**config.mk**
```make
export PLATFORM = asap7
export DESIGN_NAME = regfile_wb_arb_flat
export DESIGN_NICKNAME = d
export VERILOG_FILES = /design/src/rtl/regfile_wb_arb_if.sv /design/src/rtl/regfile_wb_arb.sv /design/src/flat_wrapper.sv
export SDC_FILE = /design/constraint.sdc
export NUM_CORES = 1
export LEC_CHECK = 0
export BUFFER_PORTS_ARGS = -buffer_cell BUFx3_ASAP7_75t_R
export CORE_AREA = 1.2 1.2 16.1 11.9
export CORNER = TC
export CTS_BUF_LIST = BUFx4_ASAP7_75t_R
export CTS_CLUSTER_DIAMETER = 40
export DETAILED_ROUTE_END_ITERATION = 10
export DIE_AREA = 0 0 17.3 13.1
export HOLD_SLACK_MARGIN = 10.0
export PLACE_DENSITY = 0.8
export SLEW_MARGIN = 20
export SYNTH_ARGS = -nofsm -noshare
export SYNTH_HDL_FRONTEND = slang
export SYNTH_SLANG_ARGS = --single-unit
```
**constraint.sdc**
```tcl
# times in ps, capacitances in fF
create_clock -name clk -period 240 [get_ports clk]
set_input_delay 24 -clock clk [delete_from_list [all_inputs] [get_ports clk]]
set_output_delay 24 -clock clk [all_outputs]
set_load 3 [all_outputs]
```
**src/rtl/regfile_wb_arb_if.sv**
```systemverilog
// Write-back arbiter bus bundle.
// Groups every handshake and data signal between the pipeline write-back
// stage, decode, the register file write port and the arbiter.
//   master : pipeline side (drives ALU/mem requests and decode check addresses)
//   slave  : arbiter side (drives stall, mem_ready, register file write port,
//            scoreboard busy flags and buffer occupancy)
interface regfile_wb_arb_if #(
    parameter int DATA_W = 32,
    parameter int ADDR_W = 5,
    parameter int DEPTH  = 2
);
    logic              alu_valid;
    logic [ADDR_W-1:0] alu_addr;
    logic [DATA_W-1:0] alu_data;
    logic              alu_stall;

    logic              mem_valid;
    logic              mem_ready;
    logic [ADDR_W-1:0] mem_addr;
    logic [DATA_W-1:0] mem_data;

    logic              rf_wren;
    logic [ADDR_W-1:0] rf_addr_w;
    logic [DATA_W-1:0] rf_data_w;

    logic [ADDR_W-1:0] chk_addr_a;
    logic [ADDR_W-1:0] chk_addr_b;
    logic              chk_busy_a;
    logic              chk_busy_b;

    logic [$clog2(DEPTH+1)-1:0] pend_count;

    modport master (
        output alu_valid, alu_addr, alu_data, mem_valid, mem_addr, mem_data,
               chk_addr_a, chk_addr_b,
        input  alu_stall, mem_ready, rf_wren, rf_addr_w, rf_data_w,
               chk_busy_a, chk_busy_b, pend_count
    );

    modport slave (
        input  alu_valid, alu_addr, alu_data, mem_valid, mem_addr, mem_data,
               chk_addr_a, chk_addr_b,
        output alu_stall, mem_ready, rf_wren, rf_addr_w, rf_data_w,
               chk_busy_a, chk_busy_b, pend_count
    );
endinterface

```
**src/rtl/regfile_wb_arb.sv**
```systemverilog
// Register file write-back arbiter.
// Shares the single register file write port between the non-stallable ALU
// path (priority) and the mem path (valid/ready into a small in-order FIFO).
// An ALU write squashes older buffered writes to the same register so the
// architectural result obeys WAW order. A per-register pending-write
// scoreboard is offered to decode.
// Ports:
//   clk  : clock
//   aclr : synchronous active-high reset
//   bus  : regfile_wb_arb_if.slave (ALU/mem requests, rf write port,
//          scoreboard check/busy, pend_count)
// Optional feature macro: WB_STARVE_GUARD_EN enables the starvation counter
// and forced FIFO service via alu_stall; without it alu_stall is 0.
module regfile_wb_arb #(
    parameter int DATA_W     = 32,
    parameter int ADDR_W     = 5,
    parameter int DEPTH      = 2,
    parameter int STARVE_MAX = 4
) (
    input  logic             clk,
    input  logic             aclr,
    regfile_wb_arb_if.slave  bus
);
    localparam int PTR_W = (DEPTH > 1) ? $clog2(DEPTH) : 1;
    localparam int CNT_W = $clog2(DEPTH + 1);
    localparam logic [PTR_W-1:0] PTR_LAST = PTR_W'(DEPTH - 1);
    localparam logic [CNT_W-1:0] DEPTH_C  = CNT_W'(DEPTH);

    // Elaboration-time parameter sanity.
    if (DEPTH < 1 || STARVE_MAX < 1) begin : g_bad_param
        $fatal(1, "regfile_wb_arb: DEPTH and STARVE_MAX must be >= 1");
    end

    logic [ADDR_W-1:0] fifo_addr_r [DEPTH];
    logic [DATA_W-1:0] fifo_data_r [DEPTH];
    logic [DEPTH-1:0]  fifo_live_r;
    logic [PTR_W-1:0]  wr_ptr_r, rd_ptr_r;
    logic [CNT_W-1:0]  count_r, count_next_s;
    logic              mem_ready_r;
    logic              rf_wren_r;
    logic [ADDR_W-1:0] rf_addr_w_r;
    logic [DATA_W-1:0] rf_data_w_r;

    logic head_valid_s, push_s, pop_s, alu_acc_s, squash_s, alu_stall_s;
    logic hit_a_s, hit_b_s;

    function automatic logic [PTR_W-1:0] ptr_inc(input logic [PTR_W-1:0] p);
        return (p == PTR_LAST) ? '0 : p + PTR_W'(1);
    endfunction

    assign head_valid_s = (count_r != '0);
    // Address 0 transfers complete the handshake but never enter the FIFO.
    assign push_s   = bus.mem_valid && mem_ready_r && (bus.mem_addr != '0);
    assign squash_s = alu_acc_s && (bus.alu_addr != '0);

    // Grant: forced FIFO service, then ALU, then FIFO, then idle.
    always_comb begin
        alu_acc_s = 1'b0;
        pop_s     = 1'b0;
        if (alu_stall_s) begin
            pop_s = head_valid_s;
        end else if (bus.alu_valid) begin
            alu_acc_s = 1'b1;
        end else if (head_valid_s) begin
            pop_s = 1'b1;
        end else begin
            alu_acc_s = 1'b0;
            pop_s     = 1'b0;
        end
    end

    // Occupancy after this cycle's push/pop.
    always_comb begin
        case ({push_s, pop_s})
            2'b10:   count_next_s = count_r + CNT_W'(1);
            2'b01:   count_next_s = count_r - CNT_W'(1);
            default: count_next_s = count_r;
        endcase
    end

    // FIFO storage, pointers, occupancy and registered mem_ready.
    always_ff @(posedge clk) begin
        if (aclr) begin
            for (int i = 0; i < DEPTH; i++) begin
                fifo_addr_r[i] <= '0;
                fifo_data_r[i] <= '0;
            end
            fifo_live_r <= '0;
            wr_ptr_r    <= '0;
            rd_ptr_r    <= '0;
            count_r     <= '0;
            mem_ready_r <= 1'b0;
        end else begin
            for (int i = 0; i < DEPTH; i++) begin
                if (squash_s && (fifo_addr_r[i] == bus.alu_addr)) begin
                    fifo_live_r[i] <= 1'b0;
                end
            end
            // live doubles as entry-valid, so a popped slot is cleared.
            if (pop_s) begin
                fifo_live_r[rd_ptr_r] <= 1'b0;
                rd_ptr_r              <= ptr_inc(rd_ptr_r);
            end
            // Same-cycle mem push counts as older than the ALU write.
            if (push_s) begin
                fifo_addr_r[wr_ptr_r] <= bus.mem_addr;
                fifo_data_r[wr_ptr_r] <= bus.mem_data;
                fifo_live_r[wr_ptr_r] <= !(squash_s && (bus.mem_addr == bus.alu_addr));
                wr_ptr_r              <= ptr_inc(wr_ptr_r);
            end
            count_r     <= count_next_s;
            mem_ready_r <= (count_next_s < DEPTH_C);
        end
    end

    // Register file write port output register.
    always_ff @(posedge clk) begin
        if (aclr) begin
            rf_wren_r   <= 1'b0;
            rf_addr_w_r <= '0;
            rf_data_w_r <= '0;
        end else if (alu_acc_s) begin
            rf_wren_r   <= (bus.alu_addr != '0);
            rf_addr_w_r <= bus.alu_addr;
            rf_data_w_r <= bus.alu_data;
        end else if (pop_s) begin
            rf_wren_r   <= fifo_live_r[rd_ptr_r];
            rf_addr_w_r <= fifo_addr_r[rd_ptr_r];
            rf_data_w_r <= fifo_data_r[rd_ptr_r];
        end else begin
            rf_wren_r   <= 1'b0;
        end
    end

`ifdef WB_STARVE_GUARD_EN
    localparam int SC_W = $clog2(STARVE_MAX + 1);
    localparam logic [SC_W-1:0] SMAX_C = SC_W'(STARVE_MAX);

    logic [SC_W-1:0] starve_r, starve_next_s;
    logic            stall_r;

    // Head wait counter; saturates, cleared by a pop or an empty FIFO.
    always_comb begin
        if (pop_s || !head_valid_s) begin
            starve_next_s = '0;
        end else if (starve_r == SMAX_C) begin
            starve_next_s = starve_r;
        end else begin
            starve_next_s = starve_r + SC_W'(1);
        end
    end

    // Counter and registered forced-service request.
    always_ff @(posedge clk) begin
        if (aclr) begin
            starve_r <= '0;
            stall_r  <= 1'b0;
        end else begin
            starve_r <= starve_next_s;
            stall_r  <= (starve_next_s == SMAX_C);
        end
    end

    assign alu_stall_s = stall_r;
`else
    assign alu_stall_s = 1'b0;
`endif

    // Scoreboard hit search over live FIFO entries.
    always_comb begin
        hit_a_s = 1'b0;
        hit_b_s = 1'b0;
        for (int i = 0; i < DEPTH; i++) begin
            hit_a_s = hit_a_s | (fifo_live_r[i] && (fifo_addr_r[i] == bus.chk_addr_a));
            hit_b_s = hit_b_s | (fifo_live_r[i] && (fifo_addr_r[i] == bus.chk_addr_b));
        end
    end

    assign bus.chk_busy_a = (bus.chk_addr_a != '0) &&
                            (hit_a_s || (rf_wren_r && (rf_addr_w_r == bus.chk_addr_a)));
    assign bus.chk_busy_b = (bus.chk_addr_b != '0) &&
                            (hit_b_s || (rf_wren_r && (rf_addr_w_r == bus.chk_addr_b)));

    assign bus.alu_stall  = alu_stall_s;
    assign bus.mem_ready  = mem_ready_r;
    assign bus.rf_wren    = rf_wren_r;
    assign bus.rf_addr_w  = rf_addr_w_r;
    assign bus.rf_data_w  = rf_data_w_r;
    assign bus.pend_count = count_r;
endmodule

```
**src/flat_wrapper.sv**
```systemverilog
// flat-port wrapper written by rule: the top's interface ports become plain ports
module regfile_wb_arb_flat 
#(
    parameter int DATA_W     = 32,
    parameter int ADDR_W     = 5,
    parameter int DEPTH      = 2,
    parameter int STARVE_MAX = 4
)
  (clk, aclr, bus_alu_valid, bus_alu_addr, bus_alu_data, bus_mem_valid, bus_mem_addr, bus_mem_data, bus_chk_addr_a, bus_chk_addr_b, bus_alu_stall, bus_mem_ready, bus_rf_wren, bus_rf_addr_w, bus_rf_data_w, bus_chk_busy_a, bus_chk_busy_b, bus_pend_count);
  regfile_wb_arb_if #(.DATA_W(DATA_W), .ADDR_W(ADDR_W), .DEPTH(DEPTH)) bus_i ();
  input  logic clk;
  input  logic aclr;
  input wire logic [$bits(bus_i.alu_valid)-1:0] bus_alu_valid;
  input wire logic [$bits(bus_i.alu_addr)-1:0] bus_alu_addr;
  input wire logic [$bits(bus_i.alu_data)-1:0] bus_alu_data;
  input wire logic [$bits(bus_i.mem_valid)-1:0] bus_mem_valid;
  input wire logic [$bits(bus_i.mem_addr)-1:0] bus_mem_addr;
  input wire logic [$bits(bus_i.mem_data)-1:0] bus_mem_data;
  input wire logic [$bits(bus_i.chk_addr_a)-1:0] bus_chk_addr_a;
  input wire logic [$bits(bus_i.chk_addr_b)-1:0] bus_chk_addr_b;
  output wire logic [$bits(bus_i.alu_stall)-1:0] bus_alu_stall;
  output wire logic [$bits(bus_i.mem_ready)-1:0] bus_mem_ready;
  output wire logic [$bits(bus_i.rf_wren)-1:0] bus_rf_wren;
  output wire logic [$bits(bus_i.rf_addr_w)-1:0] bus_rf_addr_w;
  output wire logic [$bits(bus_i.rf_data_w)-1:0] bus_rf_data_w;
  output wire logic [$bits(bus_i.chk_busy_a)-1:0] bus_chk_busy_a;
  output wire logic [$bits(bus_i.chk_busy_b)-1:0] bus_chk_busy_b;
  output wire logic [$bits(bus_i.pend_count)-1:0] bus_pend_count;
  assign bus_i.alu_valid = bus_alu_valid;
  assign bus_i.alu_addr = bus_alu_addr;
  assign bus_i.alu_data = bus_alu_data;
  assign bus_i.mem_valid = bus_mem_valid;
  assign bus_i.mem_addr = bus_mem_addr;
  assign bus_i.mem_data = bus_mem_data;
  assign bus_i.chk_addr_a = bus_chk_addr_a;
  assign bus_i.chk_addr_b = bus_chk_addr_b;
  assign bus_alu_stall = bus_i.alu_stall;
  assign bus_mem_ready = bus_i.mem_ready;
  assign bus_rf_wren = bus_i.rf_wren;
  assign bus_rf_addr_w = bus_i.rf_addr_w;
  assign bus_rf_data_w = bus_i.rf_data_w;
  assign bus_chk_busy_a = bus_i.chk_busy_a;
  assign bus_chk_busy_b = bus_i.chk_busy_b;
  assign bus_pend_count = bus_i.pend_count;
  regfile_wb_arb #(.DATA_W(DATA_W), .ADDR_W(ADDR_W), .DEPTH(DEPTH), .STARVE_MAX(STARVE_MAX)) u_core (.clk(clk), .aclr(aclr), .bus(bus_i));
endmodule
```
# Word level (Yosys, flattened, before mapping)
# Memories as Yosys holds them, arrays and structs flattened. A register that Yosys moved wholly into a read port is not among the register bits.
# Index checks and enable logic that the tools add are counted.
# Widths: inputs -> output; s select.
dict set report classes {
  add_sub_neg 4
  order_cmp 5
  n_eq_ne 11
  n_mux 41
  bitwise_logic 4
  n_reduce_logical 27
}
# op n
set ops {}
lappend ops {{$mux 32} 3}
lappend ops {{$eq 5x5->1} 9}
lappend ops {{$reduce_or 32->1} 1}
lappend ops {{$mux 1} 28}
lappend ops {{$reduce_bool 5->1} 4}
lappend ops {{$logic_and 1x1->1} 16}
lappend ops {{$mux 5} 3}
lappend ops {{$mux 2} 3}
lappend ops {{$reduce_or 5->1} 1}
lappend ops {{$lt 1x2->1 const B} 2}
lappend ops {{$pmux 2 s2} 1}
lappend ops {{$reduce_bool 2->1} 2}
lappend ops {{$add 1x1->1 const B} 2}
lappend ops {{$add 2x1->2 const B} 1}
lappend ops {{$and 2x2->2} 1}
lappend ops {{$bwmux 2} 1}
lappend ops {{$demux 1 s1} 2}
lappend ops {{$eq 2x1->1 const B} 1}
lappend ops {{$eq 2x2->1 const B} 1}
lappend ops {{$ge 1x1->1 const B} 2}
lappend ops {{$logic_or 1x1->1} 2}
lappend ops {{$lt 2x2->1 const B} 1}
lappend ops {{$not 2->2} 1}
lappend ops {{$or 1x1->1} 2}
lappend ops {{other kinds (2)} 2}
dict set report word_totals {
  regBits 45
  mem_bits_rw 74
  input_bits 88
  output_inout_bits 44
  word_cells 102
  n_memories 2
}
# memory depth word_bits read_ports rd_ports_with_merged_regs wr line_no
set mem_list {}
lappend mem_list {u_core.fifo_data_r 2 32 1 1 2 regfile_wb_arb.sv:35} ;# logic [DATA_W-1:0] fifo_data_r [DEPTH];
lappend mem_list {u_core.fifo_addr_r 2 5 3 1 2 regfile_wb_arb.sv:34} ;# logic [ADDR_W-1:0] fifo_addr_r [DEPTH];

# Longest topological paths before layout
# Gate-level depths: netlist of the first run.
dict set report logic_depth {
  ltp_word 10
  depth_mapped 6
  depth_no_buf 4
}

# Worst setup path before layout of the first run
# OpenSTA, ideal clock, no wires.
dict set report synth_path {
  path_type {flip-flop to flip-flop}
  startpoint {register u_core.mem_ready_r (netlist: u_core.bus.mem_ready)}
  endpoint {memory u_core.fifo_addr_r[0][1]}
  setup_ps 18.3
  arrival_ps 223.0
  required_ps 221.7
  slack_ps -1.4
  stages_incl_launch_ff 7
  path_buffers 2
  period_less_slack_ps 241.4
  cell_sequence {DFFHQNx1 INVx1 AND3x2 AND3x1 BUFx3 BUFx4f AO22x2}
}
# element line_no
set synth_rtl {}
lappend synth_rtl {{from (decl)} regfile_wb_arb.sv:39} ;# logic mem_ready_r;
lappend synth_rtl {{from (signal assigned)} regfile_wb_arb.sv:112} ;# mem_ready_r <= (count_next_s < DEPTH_C);
lappend synth_rtl {{to (decl)} regfile_wb_arb.sv:34}

==> results of run 1 <==
[cell usage in the layout (no fill, tap or decap), drive strengths merged, types with 19 or more instances in the layout]
cell    instances
NAND2          19
OA211          25
NOR2           28
XOR2           25
AO222          25
AO21           27
BUF           373
AO32           40
INV           137
DFFHQN        120
AND2           40
AO22           38
[where the power goes]
group          internal, mW  switching (mW)
combinational         0.175           0.132
sequential            0.626          0.0157
clock                 0.150           0.240
[cells by family (layout without fill, tap and decap cells)]
kind of cell,after synthesis,in the layout,share of synthesized area [%]
AO/OA/AOI/OAI,174,174,26.1
buffers and inverters,169,510,11.1
AND/OR/NAND/NOR,130,130,14.1
flip-flops,120,120,41.7
XOR/XNOR,36,36,6.87
other,1,1,0.0521
[repair_timing]
item,in CTS,in global routing
resized for setup,2,3
pin swaps,6,5
hold buffers,170,15
setup buffers,3,4
endpoints found under the setup margin,2,39
endpoints found under the hold margin,104,15
[final timing paths]
path,end
hold reg to reg,flip-flop
setup / recovery,bus_chk_busy_a
hold / removal,u_core.bus.rf_data_w[7]
setup reg to reg,u_core.fifo_live_r[1]
[metrics by stage]
step / total power [mW] / cell area (um2) / setup TNS, ps / hold slack, ps
3_5_place_dp: 0.918 / 97.2 / 0 / 45.3
2_1_floorplan: 0.833 / 84.0 / 0 / 20.9
3_3_place_gp: 0.915 / 97.2 / 0 / 46.1
5_1_grt: 1.37 / 114 / -198 / 10.3
6_report: 1.34 / 114 / -171 / 13.2
4_1_cts: 1.33 / 113 / -154 / 10.2
[critical path: stages, from the launching register on]
cell      delay, ps
DFFHQNx1         71
BUFx6f           28
AOI21x1          11
AND5x1           38
AO22x1           24
OA21x2           22
BUFx6f           17
[registers in the layout, summed over array words and instances, names as in the netlist, named ones only]
name                   flops
u_core.fifo_data_r        64
u_core.bus.rf_data_w      32
u_core.fifo_addr_r        10
u_core.bus.rf_addr_w       5
u_core.bus.pend_count      2
u_core.fifo_live_r         2
u_core.bus.mem_ready       1
u_core.bus.rf_wren         1
u_core.rd_ptr_r            1
u_core.wr_ptr_r            1
[cell type report]
class	count	area [um2]	share of cell area [%]
tap	78	2.27	1.99
tie	1	0.0437	0.0382
inverter	122	5.37	4.69
sequential	120	35.0	30.6
clock inverter	15	1.11	0.969
timing repair buffer	356	29.2	25.6
clock buffer	17	1.74	1.52
multi-input combinational	340	39.6	34.6
[routing by layer]
| layer | global-route usage, % | vias to the layer above | part of all wire [%] |
|---|---|---|---|
| M1 | - | 2849 | - |
| M2 | 26.9 | 3848 | 35 |
| M3 | 22.2 | 667 | 46 |
| M4 | 3.98 | 115 | 15 |
| M5 | 3.81 | 0 | 4.4 |
| M6 | 0 | 0 | 0 |
| M7 | 0 | - | 0 |
==> key figures, run 1 <==
Run status
  • Status: finished with violations
  • Failing checks: negative setup slack

Routing
  • 1st-iter DRT viols: 137
  • ANT nets after route: 0
  • TritonRoute pass-1 iters: 4
  • Vias: between 7000 and 8000
  • Residual DRC count: 0
  • M3 WL post-DR: around 1000 um
  • Final WL: ~2200 um
  • Via density: ~7.1
  • Wire length on M2: 773 um
  • WL M4: 318 um
  • WL/cell: 2.08 um

STA
  • Final worst-path cycle share: 130%
  • RSZ-0062 raised after global routing: true
  • Slew @ Worst Pin: roughly 120 ps
  • Setup ws final: -71.1 ps
  • Fin. max-slew vios: 0
  • Final Hold Fails: 0
  • Peak Freq: roughly 3200 MHz
  • Min Clock Period, post-route: 311 ps
  • Final setup fails: 3
  • Worst Skew: around 5.4 ps
  • Max_slew headroom: ~63%

Worst hold path
  • Hold Crit Depth: 4
  • Hold path start: bus_alu_data[7]
  • Worst min path class: in -> reg

Setup path
  • Critical Path Fanout Max: 4
  • R2r setup slk: -29 ps
  • Worst setup SP type: flip-flop
  • Critical path arrival: 287 ps
  • Critical path class: reg -> out
  • RR Startpoint: u_core.fifo_addr_r[1][3]
  • WP data required: about 220 ps
  • Crit. End Element: primary output
  • Critical path launch point: u_core.fifo_addr_r[1][3]
  • Worst r2r path cells: 7

Final layout
  • Layout area overhead: 36.2%
  • Fraction of layout cells with a size suffix above 1: 56.8%
  • Fill cell count: between 600 and 700
  • Fin util: between 70 and 80%
  • Final non-filler cell total: approximately 1000
  • N_diodes: 0
  • Nets: between 1000 and 1500

CTS
  • Clock latency on the worst-skew pair: between 70 and 80 ps
  • CTS max path bufs: 2
  • Root buf cell: BUFx4
  • CTS tree: done
  • CTS Sinks: between 100 and 150
  • Clk pin slew, worst setup/hold paths: 23 ps
  • H-tree depth: 4
  • TritonCTS Buffers: 17

Place
  • DP Worst Slack: 3.56 ps
  • Hpwl dp: roughly 1500 um
  • RD Place Congestion: 0.571
  • # placed instances: around 830
  • Port Buffers: 130

Synthesis
  • Syn. warnings: 1
  • Synth area leaders: DFFHQNx1, INVx1, AO32x1
  • Sequential area share after synthesis: 41.7%
  • Register bit total from synthesis: 120
  • Mean Syn Cell Area: approximately 0.13 um2
  • Post-synthesis cell area: about 84 um2
  • Post-Syn Instances: 630
  • Count leader, synth: INVx1
  • Net count after synthesis: 718
  • Post-synth top cells: INVx1, DFFHQNx1, AND2x2, AO32x1, BUFx2
  • Post-synth top flop: DFFHQNx1
  • Share of the synthesized area in the top cell type: 41.7%
  • Async set-reset flop share out of synthesis: 0%
  • Synth cell types: 35
  • Post-synth top area cell: DFFHQNx1

Global route
  • First-pass GRT wire length: roughly 3400 um
  • Largest net degree at the start of global routing: 44
  • Total gr overflow: 0
  • Vias in the first global route: 6982
  • Total track usage: between 10% and 20%

Floorplan
  • Core Box Area: roughly 160 um2
  • Die area: between 200 and 250 um2
  • Die X-Extent: roughly 17 um
  • Chip height: between 10 and 15 um
  • Starting Density: 53.7%
  • I/O pin total: roughly 130
  • Std cell rows: 39

Power and ir drop
  • VDD IR max: 5.51 mV
  • Leak pwr: approximately 110 nW
  • Power per cell area: approximately 12000 nW/um2

Job
  • Max-cap violations: 0
Note: power is estimated with default switching activity, not from simulation.
==> inputs of run 2 (changes only) <==
--- a/config.mk
+++ b/config.mk
@@ -6,14 +6,14 @@
 export NUM_CORES = 1
 export LEC_CHECK = 0
 export BUFFER_PORTS_ARGS = -buffer_cell BUFx3_ASAP7_75t_R
-export CORE_AREA = 1.2 1.2 16.1 11.9
+export CORE_AREA = 1.2 1.2 16.5 12.2
 export CORNER = TC
 export CTS_BUF_LIST = BUFx4_ASAP7_75t_R
 export CTS_CLUSTER_DIAMETER = 40
 export DETAILED_ROUTE_END_ITERATION = 10
-export DIE_AREA = 0 0 17.3 13.1
+export DIE_AREA = 0 0 17.7 13.4
 export HOLD_SLACK_MARGIN = 10.0
-export PLACE_DENSITY = 0.8
+export PLACE_DENSITY = 0.79
 export SLEW_MARGIN = 20
 export SYNTH_ARGS = -nofsm -noshare
 export SYNTH_HDL_FRONTEND = slang
==> constraint.sdc (replaced) <==
# times in ps, capacitances in fF
create_clock -name clk -period 280 [get_ports clk]
set_input_delay 28 -clock clk [delete_from_list [all_inputs] [get_ports clk]]
set_output_delay 28 -clock clk [all_outputs]
set_load 3 [all_outputs]
==> key figures, run 2 (synthesis gave the netlist of run 1 again) <==
Run status
  • Status: finished with violations
  • Failing checks: negative setup slack

STA
  • Slew @ Worst Pin: 108 ps (-9.45 ps)
  • Max_slew headroom: 66.3% (+3.0 points)
  • Min Clock Period, post-route: 318 ps
  • Worst Skew: 5.99 ps (+0.611 ps)
  • Final Hold Fails: 0 (unchanged)
  • Fin. max-slew vios: 0 (unchanged)
  • Final worst-path cycle share: 114%
  • Final hold slack: 13.3 ps (+0.115 ps)
  • Setup ws final: -38.1 ps (+33.1 ps)
  • Peak Freq: around 3100 MHz
  • Final setup fails: 2 (-1)
  • RSZ-0062 raised after global routing: true

Power and ir drop
  • Leak pwr: 105 nW (-2.5%)
  • VDD IR max: 4.69 mV (-15%)
  • Power per cell area: 10100 nW/um2 (-13%)

Final layout
  • Max reg flops: 64 (unchanged)
  • Fin util: 68.5% (-4.7 points)
  • Layout area overhead: 34.1%
  • Fill cell count: 731 (+10%)
  • Nets: 1026 (-1.9%)
  • Largest Register: u_core.fifo_data_r
  • Most frequent cells in the layout: BUFx2, BUFx3, INVx1
  • Commonest non-fill, non-tap cell in the layout: BUFx2
  • N_diodes: 0 (unchanged)
  • Fraction of layout cells with a size suffix above 1: 56.0% (-0.80 points)

Floorplan
  • Die area: 237 um2 (+4.7%)
  • Std cell rows: 40 (+2.6%)
  • Starting Density: 51.1% (-2.6 points)
  • Core Box Area: 164 um2 (+5.2%)
  • Die X-Extent: 17.7 um (+2.3%)
  • Chip height: 13.4 um (+2.3%)
  • I/O pin total: 132 (unchanged)

Global route
  • Total gr overflow: 0 (unchanged)
  • Vias in the first global route: 7029 (+0.67%)
  • First-pass GRT wire length: 3440 um (+1.2%)
  • Total track usage: 11.2% (-0.45 points)
  • Largest net degree at the start of global routing: 42 (-4.5%)

Setup path
  • Crit. End Element: primary output
  • Worst setup SP type: flip-flop
  • Critical path arrival: 290 ps (+3 ps)
  • WP data required: 252 ps (+36 ps)
  • Critical Path Fanout Max: 3 (-1)
  • Critical path class: reg -> out

CTS
  • Clock latency on the worst-skew pair: 75 ps (about the same)
  • CTS Sinks: 120 (unchanged)
  • TritonCTS Buffers: 17 (unchanged)
  • Clk pin slew, worst setup/hold paths: 23 ps (about the same)
  • CTS max path bufs: 2 (unchanged)
  • Root buf cell: BUFx4
  • CTS tree: done
  • H-tree depth: 4 (unchanged)

Routing
  • Final WL: 2190 um (+0.18%)
  • WL M4: 298 um (-6.3%)
  • Wire length on M2: 771 um (-0.26%)
  • TritonRoute pass-1 iters: 4 (unchanged)
  • WL/cell: 2.12 um (+1.9%)
  • 1st-iter DRT viols: 213 (+55%)
  • Via density: 7.19 (+0.79%)
  • ANT nets after route: 0 (unchanged)
  • Vias: 7409 (-0.94%)
  • M3 WL post-DR: 1020 um (+2.4%)
  • Residual DRC count: 0 (unchanged)

Job
  • Max-cap violations: 0 (unchanged)

Place
  • Port Buffers: 130 (unchanged)
  • Hpwl dp: 1440 um (-1.3%)
  • RD Place Congestion: 0.622 (+9.0%)
  • DP Worst Slack: 12.8 ps (+9.29 ps)

Worst hold path
  • Worst min path class: in -> reg
run 2: cell count changes in the layout (fill, tap and decap cells not counted), sizes merged:
cell and delta:
BUF -16, INV -4
run 2: what timing repair did:
| item | in CTS | in global routing |
|---|---|---|
| endpoints found under the setup margin | 2 | 2 |
| hold buffers | 171 | 9 |
| endpoints found under the hold margin | 105 | 9 |
| gates resized for setup | 5 | 0 |
| pin swaps | 3 | 1 |
| setup buffers | 6 | 1 |
run 2: critical path, cell delays in order, from the launching register on:
cell and delay [ps]:
DFFHQNx1 63, BUFx3 27, XOR2x2 32, AND4x1 26, AO32x1 24, OA21x2 23, BUFx6f 17
run 2: worst paths after layout:
| kind | from | to | slack [ps] | depth (start not counted) |
|---|---|---|---|---|
| worst min register to register | u_core.rd_ptr_r | flip-flop | 61 | 1 |
| worst max-delay path | u_core.fifo_addr_r[0][2] | bus_chk_busy_b | -38 | 6 |
| worst min-delay path | bus_alu_data[2] | u_core.bus.rf_data_w[2] | 13 | 4 |
| worst max register to register | u_core.bus.mem_ready | u_core.fifo_data_r[0][6] | 6 | 6 |
run 2: cell type report:
class | count | area (um2) | area share (%)
clock buffers | 21 | 2.14 | 1.90
well taps | 80 | 2.33 | 2.07
tie cells | 1 | 0.0437 | 0.0388
clock inverters | 11 | 0.729 | 0.647
inverters | 122 | 5.35 | 4.75
multi-input cells | 340 | 39.6 | 35.2
flip-flops and latches | 120 | 35.0 | 31.1
repair buffers | 336 | 27.4 | 24.3
run 2: per-stage QoR:
stage                     setup TNS, ps  cells  cell area [um2]  power, mW
after detailed placement              0    812             95.8      0.781
after CTS                         -71.7   1021              112       1.14
after floorplan                       0    630             84.0      0.714
after global routing              -89.2   1031              113       1.17
after global placement                0    812             95.8      0.779
final                             -75.3   1031              113       1.14
run 2: where the power goes:
group / switching, mW / internal, mW
registers: 0.0138 / 0.537
logic: 0.111 / 0.144
clock network: 0.190 / 0.145
run 2: layer usage:
layer  part of all wire (%)  vias to the layer above  global-route usage, %
M7                        0                        -                      0
M6                        0                        0                      0
M5                      4.5                        0                   3.62
M4                       14                      115                   4.18
M3                       47                      653                   21.7
M2                       35                     3832                   25.1
M1                        -                     2809                      -
==> inputs of run 3 (changes only) <==
--- a/config.mk
+++ b/config.mk
@@ -6,12 +6,12 @@
 export NUM_CORES = 1
 export LEC_CHECK = 0
 export BUFFER_PORTS_ARGS = -buffer_cell BUFx3_ASAP7_75t_R
-export CORE_AREA = 1.2 1.2 16.5 12.2
+export CORE_AREA = 1.2 1.2 12.1 16.6
 export CORNER = TC
 export CTS_BUF_LIST = BUFx4_ASAP7_75t_R
 export CTS_CLUSTER_DIAMETER = 40
 export DETAILED_ROUTE_END_ITERATION = 10
-export DIE_AREA = 0 0 17.7 13.4
+export DIE_AREA = 0 0 13.3 17.8
 export HOLD_SLACK_MARGIN = 10.0
 export PLACE_DENSITY = 0.79
 export SLEW_MARGIN = 20
==> key figures, run 3 (synthesis gave the netlist of run 1 again) <==
Final layout
  • Final non-filler cell total: 1062 (+3.0%)
  • Fraction of layout cells with a size suffix above 1: 56.0% (about the same)
  • Largest Register: u_core.fifo_data_r
  • Fill cell count: 749 (+2.5%)
  • Commonest non-fill, non-tap cell in the layout: BUFx2
  • Layout area overhead: 35.4%
  • Nets: 1025 (-0.097%)
  • Max reg flops: 64 (unchanged)
  • N_diodes: 0 (unchanged)
  • Fin area: 114 um2 (+0.97%)
  • Most frequent cells in the layout: BUFx2, BUFx3, INVx1

Routing
  • Vias: 7293 (-1.6%)
  • TritonRoute pass-1 iters: 5 (+1)
  • 1st-iter DRT viols: 160 (-25%)
  • Via density: 6.87 (-4.4%)
  • ANT nets after route: 0 (unchanged)
  • WL M4: 213 um (-29%)
  • Wire length on M2: 646 um (-16%)
  • Final WL: 2220 um (+1.6%)
  • M3 WL post-DR: 1230 um (+21%)
  • Residual DRC count: 0 (unchanged)
  • WL/cell: 2.09 um (-1.4%)

Floorplan
  • Die X-Extent: 13.3 um (-25%)
  • Die area: 237 um2 (-0.19%)
  • Starting Density: 51.2% (+0.11 points)
  • Chip height: 17.8 um (+33%)
  • Core Box Area: 164 um2 (-0.21%)
  • Std cell rows: 56 (+40%)
  • I/O pin total: 132 (unchanged)

Global route
  • Total track usage: 11.2% (+0.067 points)
  • Total gr overflow: 0 (unchanged)
  • Vias in the first global route: 7362 (+4.7%)
  • First-pass GRT wire length: 3480 um (+1.2%)
  • Largest net degree at the start of global routing: 75 (+79%)

CTS
  • Clk pin slew, worst setup/hold paths: 23 ps (about the same)
  • CTS max path bufs: 2 (unchanged)
  • H-tree depth: 4 (unchanged)
  • Clock latency on the worst-skew pair: 74 ps (-2 ps)
  • Root buf cell: BUFx4
  • TritonCTS Buffers: 17 (unchanged)
  • CTS tree: done
  • CTS Sinks: 120 (unchanged)

STA
  • Fin. max-slew vios: 0 (unchanged)
  • Final hold slack: 12.9 ps (-0.423 ps)
  • Setup ws final: -35.5 ps (+2.62 ps)
  • Final Hold Fails: 0 (unchanged)
  • Slew @ Worst Pin: 115 ps (+7.32 ps)
  • Final worst-path cycle share: 113% (-0.94 points)
  • Worst Skew: 5.16 ps (-0.829 ps)
  • Peak Freq: 3170 MHz (+0.83%)
  • Min Clock Period, post-route: 315 ps (-2.62 ps)
  • RSZ-0062 raised after global routing: true
  • Max_slew headroom: 64.0% (-2.3 points)
  • Final setup fails: 2 (unchanged)

Setup path
  • Slowest stage delay, CP: 81 ps (+18 ps)
  • RR Startpoint: u_core.bus.mem_ready
  • Critical Path Fanout Max: 7 (+4)
  • Crit path cell chain: NAND2x1 > AND5x1 > AO22x1 > OA21x2 > BUFx6f
  • Critical path class: reg -> out
  • Crit. End Element: primary output
  • FF-to-FF End: u_core.fifo_data_r[0][9]
  • Critical path arrival: 287 ps (-3 ps)
  • R2r setup slk: 24 ps (+18 ps)
  • Worst r2r path cells: 6 (unchanged)
  • Critical-path cell with the highest stage delay: DFFHQNx1
  • WP data required: 252 ps (about the same)
  • Worst setup SP type: flip-flop

Power and ir drop
  • Power after layout: 1.16 mW (+1.5%)
  • Flop pwr share: 47.6% (-0.7 points)
  • Internal power component: 0.816 mW (-1.3%)
  • VDD IR max: 4.65 mV (-0.79%)
  • Power per cell area: 10200 nW/um2 (+0.48%)
  • Leak pwr: 106 nW (+0.20%)
  • Comb power frac: 22.2% (-0.2 points)
  • NetSw: 0.341 mW (+8.6%)
  • Clk pwr share: 30.2% (+0.9 points)
  • Net Sw Frac: 29.5% (+2.0 points)

Worst hold path
  • Worst min path class: in -> reg
  • Hold Path End: u_core.fifo_addr_r[1][2]
  • Hold Crit Depth: 4 (unchanged)
  • Hold path start: bus_mem_addr[2]

Place
  • Hpwl dp: 1540 um (+7.3%)
  • Dpl cell area: 96.9 um2 (+1.2%)
  • # placed instances: 846 (+4.2%)
  • DP Worst Slack: 27.5 ps (+14.7 ps)
  • Port Buffers: 130 (unchanged)
  • RD Place Congestion: 0.556 (-11%)

Run status
  • Status: finished with violations
  • Failing checks: negative setup slack

Job
  • Max-cap violations: 0 (unchanged)
run 3: cell count changes in the layout (fill, tap and decap cells not counted), moves of 2 or more:
cell and change:
INVx2 -5, BUFx2 -2, INVx5 +4, INVx4 +3
BUFx4 -4
run 3: cell type report:
type | instances | area (um2) | share of cell area (%)
clock buffers | 17 | 1.74 | 1.53
clock inverters | 15 | 1.30 | 1.14
inverters | 122 | 5.35 | 4.71
multi-input cells | 340 | 39.6 | 34.8
flip-flops and latches | 120 | 35.1 | 30.8
well taps | 112 | 3.27 | 2.87
tie cells | 1 | 0.0437 | 0.0385
repair buffers | 335 | 27.4 | 24.1
run 3: worst max path at each step:
stage / from / endpoint / slack [ps] / cells after the start
2_1_floorplan: u_core.bus.mem_ready / u_core.fifo_addr_r[0][1] / 39 / 6
3_3_place_gp: bus_mem_addr[4] / u_core.fifo_data_r[0][14] / 30 / 6
3_5_place_dp: bus_mem_addr[4] / u_core.fifo_data_r[0][9] / 28 / 6
4_1_cts: u_core.fifo_addr_r[0][2] / bus_chk_busy_a / -35 / 5
5_1_grt: u_core.bus.rf_addr_w[1] / bus_chk_busy_a / -44 / 5
6_report: u_core.fifo_addr_r[1][4] / bus_chk_busy_a / -35 / 5
run 3: power groups by stage:
stage	logic (mW)	registers (mW)	clock network, mW
6_report	0.257	0.551	0.349
5_1_grt	0.267	0.552	0.367
3_3_place_gp	0.210	0.571	0
3_5_place_dp	0.213	0.572	0
4_1_cts	0.254	0.551	0.348
2_1_floorplan	0.145	0.569	0
run 3: critical path: cells and delay by family, from the launching register on:
family / cells / cell delay, ps
simple gates: 2 / 69
buf+inv: 1 / 17
flops: 1 / 81
compound gates: 2 / 47
run 3: metrics by stage:
stage	util [%]	setup TNS (ps)
after floorplan	-	0
after global placement	59.1	0
after detailed placement	59.1	0
after CTS	69.0	-70.0
after global routing	69.3	-87.0
final	69.3	-69.6
run 3: per-layer routing:
layer | GRT usage, % | part of all wire (%)
M2 | 19.8 | 29
M5 | 4.66 | 5.8
M4 | 3.15 | 9.6
M6 | 0 | 0
M7 | 0 | 0
M3 | 26.4 | 55
run 3: repair_timing:
item	4_1_cts	5_1_grt
resized for setup	5	0
setup buffers	4	2
hold buffers	175	3
hold endpoints to repair	103	3
setup endpoints to repair	2	2
pin swaps	8	3
